--- src/rtl/volume_scaler.sv ---
// Stereo volume stage: sign-magnitude gain multiply with per-sample gain ramping
// and a soft-mute FSM; three-cycle pipeline from Strobe to Out_Valid.
module volume_scaler #(
    parameter int AUDIO_W = 16,
    parameter int GAIN_W  = 16,
    parameter int STEP    = 64
) (
    input  logic                       Clk,
    input  logic                       nReset,
    input  logic                       Strobe,
    input  logic [AUDIO_W-1:0]         Audio_L,
    input  logic [AUDIO_W-1:0]         Audio_R,
    input  logic [GAIN_W-1:0]          Gain_L,
    input  logic [GAIN_W-1:0]          Gain_R,
    input  logic                       Mute,
    output logic [AUDIO_W+GAIN_W-1:0]  Out_L,
    output logic [AUDIO_W+GAIN_W-1:0]  Out_R,
    output logic                       Out_Valid,
    output logic                       Muted,
    output logic [1:0]                 Dbg_State
);
    localparam int OUT_W = AUDIO_W + GAIN_W;
    localparam logic [GAIN_W-1:0] STEP_G = GAIN_W'(STEP);

    typedef enum logic [1:0] {
        UNMUTED   = 2'd0,
        RAMP_DOWN = 2'd1,
        MUTED     = 2'd2,
        RAMP_UP   = 2'd3
    } state_t;

    state_t            state, state_nxt;
    logic [GAIN_W-1:0] g_l, g_r, g_l_nxt, g_r_nxt, t_l, t_r;

    // One ramp step toward t, landing exactly on t when within STEP.
    function automatic logic [GAIN_W-1:0] ramp(input logic [GAIN_W-1:0] g,
                                               input logic [GAIN_W-1:0] t);
        if (t >= g) ramp = ((t - g) <= STEP_G) ? t : g + STEP_G;
        else        ramp = ((g - t) <= STEP_G) ? t : g - STEP_G;
    endfunction

    always_comb begin
        state_nxt = state;
        t_l       = Mute ? '0 : Gain_L;
        t_r       = Mute ? '0 : Gain_R;
        g_l_nxt   = ramp(g_l, t_l);
        g_r_nxt   = ramp(g_r, t_r);
        case (state)
            UNMUTED:   if (Mute) state_nxt = RAMP_DOWN;
            RAMP_DOWN: begin
                if (!Mute)                                state_nxt = RAMP_UP;
                else if (g_l_nxt == '0 && g_r_nxt == '0)  state_nxt = MUTED;
            end
            MUTED:     if (!Mute) state_nxt = RAMP_UP;
            RAMP_UP: begin
                if (Mute)                                          state_nxt = RAMP_DOWN;
                else if (g_l_nxt == Gain_L && g_r_nxt == Gain_R)   state_nxt = UNMUTED;
            end
            default:   state_nxt = MUTED;
        endcase
    end

    always_ff @(posedge Clk or negedge nReset) begin
        if (!nReset) begin
            state <= MUTED;
            g_l   <= '0;
            g_r   <= '0;
        end else if (Strobe) begin
            state <= state_nxt;
            g_l   <= g_l_nxt;
            g_r   <= g_r_nxt;
        end
    end

    assign Muted     = (state == MUTED);
    assign Dbg_State = state;

    logic                s1_valid, s1_sign_l, s1_sign_r;
    logic [AUDIO_W-1:0]  s1_abs_l, s1_abs_r;
    logic [GAIN_W-1:0]   s1_g_l, s1_g_r;
    logic                s2_valid, s2_sign_l, s2_sign_r;
    logic [OUT_W-1:0]    s2_prod_l, s2_prod_r;

    // Magnitude fits unsigned AUDIO_W bits even for the most negative sample.
    always_ff @(posedge Clk or negedge nReset) begin
        if (!nReset) begin
            s1_valid  <= 1'b0;
            s1_sign_l <= 1'b0;
            s1_sign_r <= 1'b0;
            s1_abs_l  <= '0;
            s1_abs_r  <= '0;
            s1_g_l    <= '0;
            s1_g_r    <= '0;
            s2_valid  <= 1'b0;
            s2_sign_l <= 1'b0;
            s2_sign_r <= 1'b0;
            s2_prod_l <= '0;
            s2_prod_r <= '0;
            Out_L     <= '0;
            Out_R     <= '0;
            Out_Valid <= 1'b0;
        end else begin
            s1_valid  <= Strobe;
            if (Strobe) begin
                s1_sign_l <= Audio_L[AUDIO_W-1];
                s1_sign_r <= Audio_R[AUDIO_W-1];
                s1_abs_l  <= Audio_L[AUDIO_W-1] ? -Audio_L : Audio_L;
                s1_abs_r  <= Audio_R[AUDIO_W-1] ? -Audio_R : Audio_R;
                s1_g_l    <= g_l;
                s1_g_r    <= g_r;
            end
            s2_valid <= s1_valid;
            if (s1_valid) begin
                s2_sign_l <= s1_sign_l;
                s2_sign_r <= s1_sign_r;
                s2_prod_l <= OUT_W'(s1_abs_l) * OUT_W'(s1_g_l);
                s2_prod_r <= OUT_W'(s1_abs_r) * OUT_W'(s1_g_r);
            end
            Out_Valid <= s2_valid;
            if (s2_valid) begin
                Out_L <= s2_sign_l ? -s2_prod_l : s2_prod_l;
                Out_R <= s2_sign_r ? -s2_prod_r : s2_prod_r;
            end
        end
    end
endmodule

--- config.mk ---
export PLATFORM = ihp-sg13g2
export DESIGN_NAME = volume_scaler
export DESIGN_NICKNAME = d
export VERILOG_FILES = /design/src/rtl/volume_scaler.sv
export SDC_FILE = /design/constraint.sdc
export NUM_CORES = 2
export LEC_CHECK = 0
export ABC_AREA = 1
export BUFFER_PORTS_ARGS = -buffer_cell sg13g2_buf_2
export CAP_MARGIN = 40
export CORE_MARGIN = 25
export CORE_UTILIZATION = 35
export DETAILED_ROUTE_END_ITERATION = 12
export GPL_TIMING_DRIVEN = 0
export HOLD_SLACK_MARGIN = 0.02
export PLACE_DENSITY = 0.53
export SLEW_MARGIN = 20
export SYNTH_ARGS = -nofsm -noshare
export SYNTH_HDL_FRONTEND = slang
export SYNTH_SLANG_ARGS = --single-unit
--- constraint.sdc ---
create_clock -name Clk -period 7.94 [get_ports Clk]
set_input_delay 1.588 -clock Clk [delete_from_list [all_inputs] [get_ports Clk]]
set_output_delay 1.588 -clock Clk [all_outputs]
set_load 0.1 [all_outputs]
==> run metrics <==
CP required=8.09 ns; most common cell in the netlist=nand2_1; Synth area leader=dfrbpq_1; DP Worst Slack=~1.5 ns; top post-synthesis cells by count=nand2_1 (964), nor2_1 (721), inv_1 (607); Tapcell Cnt=0; cts hold-fix bufs=0; wire length on Metal2=between 70 and 80 mm; worst slew pin tran=roughly 0.45 ns; final global-route overflow total=0; Synth area leaders=dfrbpq_1 (19%), xnor2_1 (12%), nand2_1 (11%); top sig layer=Metal5; vias per inst=5.79; Hold Path Cell Cnt=0; 1st-pass router iterations=5; Synth Register Bits=roughly 230; crit share post-route=0.773; drt wl/cell=26.4 um; via count=33900; yosys warns=1; largest family of logic cells by synthesized area=simple AND/OR/NAND/NOR gates; Routed Metal4 length=about 4.3 mm; P&R area growth vs syn=7.24%; detailed placer's ending HPWL=133 mm; ys flop type=dfrbpq_1; num rows=110; Die H=468 um; htree depth=3; WHS=around 0.21 ns; post-CTS setup buffer count=0; Max stage delay cell, worst path=o21ai_1; clk_skew=between 0.01 and 0.015 ns; DR WL Metal3=73.7 mm; final slew viol count=0; Clock Tree Root=buf_16; Clk Latency, worst-skew pair=between 0.2 and 0.3 ns; post-layout minimum cycle time=approximately 6 ns; GRT Total Usage=0.0894; RSZ-0062 raised after global routing=no; top-area cell type share of the netlist area=0.187; critical path depth=36; CTS tree=built; # IOs=between 100 and 150; syn_area_per_cell=11.1 um2; Mapped Cells=~5500; Final WS setup=about 1.8 ns; Resized Gates After CTS=0; total wire length=between 150 and 200 mm; Simple-Gate Fraction of Synth Area=0.324; Max-cap violations=0; largest net degree at the start of global routing=9; Filler cells=between 10000 and 15000; CTS Sinks=233; CTS clk-pin slew, worst paths=~0.03 ns; Final Hold Viols=0; Clock Tree Buf Depth=3; vias in the first global route=about 34000; starting density of the core=0.352; Critical Path AT=between 6 and 7 ns; global-route wire length before repair=~230 mm; Setup crit end kind=register; Antenna Nets Post-Route=0; Routability Congestion=slightly below 0.5; die width=between 400 and 500 um; share of cells above drive strength 1=0.0763; critical path's largest stage delay=around 0.24 ns; post-synth cell types=36; CTS Buf Count=39; Setup TNS=0 ns; R2R depth=32; max_slew headroom=0.822; Core Region=between 0.15 and 0.2 mm2; CP Buf/Inv Count=15; fmax=0.163 GHz; Net Count, Synth=5558; Total Nets Final=5912; Worst Setup Start Kind=primary input; mux contribution to synthesized area=0.000297; initial antenna violation count=2; die area=about 0.22 mm2; DRC errors left=0; max-fanout violation count=0; Cell Area, Synth=~0.06 mm2; crit-path max FO=8; status=finished clean; worst hold path type=register to register; delay-heaviest family, CP=buffers and inverters; Detailed Route Iter0 Violations=1589; Port Buf Inserts=about 130; final setup fails=0; post-synthesis compound-gate area fraction=0.139; kind of critical path=primary input to register; post-synthesis sequential area ratio=0.187; area share of xor/xnor cells in the synthesized design=0.234; Layout Utilization=0.378
[logic make-up after synthesis]
family                    count (synthesis)
and+or+nand+nor                        2475
xor gates and xnor gates                986
buffers and inverters                   903
AOI/OAI and AO/OA                       892
DFF                                     233
muxes                                     1
[final cells by class]
type | instances | area (um2) | share of cell area
clock buffers | 42 | 1910 | 0.0290
diodes | 1 | 5.44 | 0.0000830
clock inverters | 1 | 5.44 | 0.0000830
repair buffers | 313 | 2510 | 0.0383
plain buffers | 283 | 3710 | 0.0565
inverters | 620 | 3410 | 0.0519
multi-input cells | 4354 | 42600 | 0.650
flip-flops and latches | 233 | 11400 | 0.174
[metrics by stage]
stage / area [um2] / std cells
after floorplan: 61200 / 5490
after global placement: 62400 / 5622
after detailed placement: 63700 / 5803
after CTS: 65600 / 5846
after global routing: 65600 / 5846
final: 65600 / 5847
[path summary, 6_finish.rpt]
kind,from,to,slack [ns]
max in group asynchronous,nReset,s1_abs_l[9]$_DFFE_PN0P_,5.08
hold / removal,s2_valid$_DFF_PN0_,Out_Valid$_DFF_PN0_,0.21
setup reg to reg,g_r[4]$_DFFE_PN0P_,Dbg_State[0]$_DFFE_PN0P_,3.60
hold reg to reg,s2_valid$_DFF_PN0_,Out_Valid$_DFF_PN0_,0.21
setup / recovery,Mute,Dbg_State[0]$_DFFE_PN0P_,1.80
min in group asynchronous,nReset,s2_prod_r[7]$_DFFE_PN0P_,1.91
[per-layer routing]
layer	vias up	track usage
Metal2	15300	0.203
Metal4	10	0.000956
Metal3	590	0.157
Metal1	18000	-
Metal5	-	0.000443
[layout by cell type (no fill, tap or decap), types with 16 or more instances in the layout]
cell,count
nor3_1,34
a21oi_1,576
nor2b_1,137
buf_4,25
buf_1,339
dfrbpq_1,233
nor4_1,16
nand2_1,964
nor2_1,721
buf_16,72
and2_1,83
nand4_1,18
a22oi_1,49
nand2b_1,139
buf_2,188
o21ai_1,184
nand2_2,111
xor2_1,460
a21o_1,65
xnor2_1,526
nand3_1,205
inv_1,608
[state kept, by name, indices dropped and copies added, names as in the netlist, 16 cells and up]
register,count
g_l,16
Out_R,32
s2_prod_r,32
Out_L,32
g_r,16
s1_abs_r,16
s1_g_r,16
s2_prod_l,32
s1_abs_l,16
s1_g_l,16
[worst reg2reg max path: cells and delay by family (launching register included)]
kind | cells | stage delay, ns
DFF | 1 | 0.21
AOI/OAI and AO/OA | 9 | 1.10
and+or+nand+nor | 11 | 1.39
buffers and inverters | 11 | 1.39
xor gates and xnor gates | 1 | 0.12
Power is not shown: default switching activity piles up to over one toggle a cycle in this logic, so the estimate is an artifact.
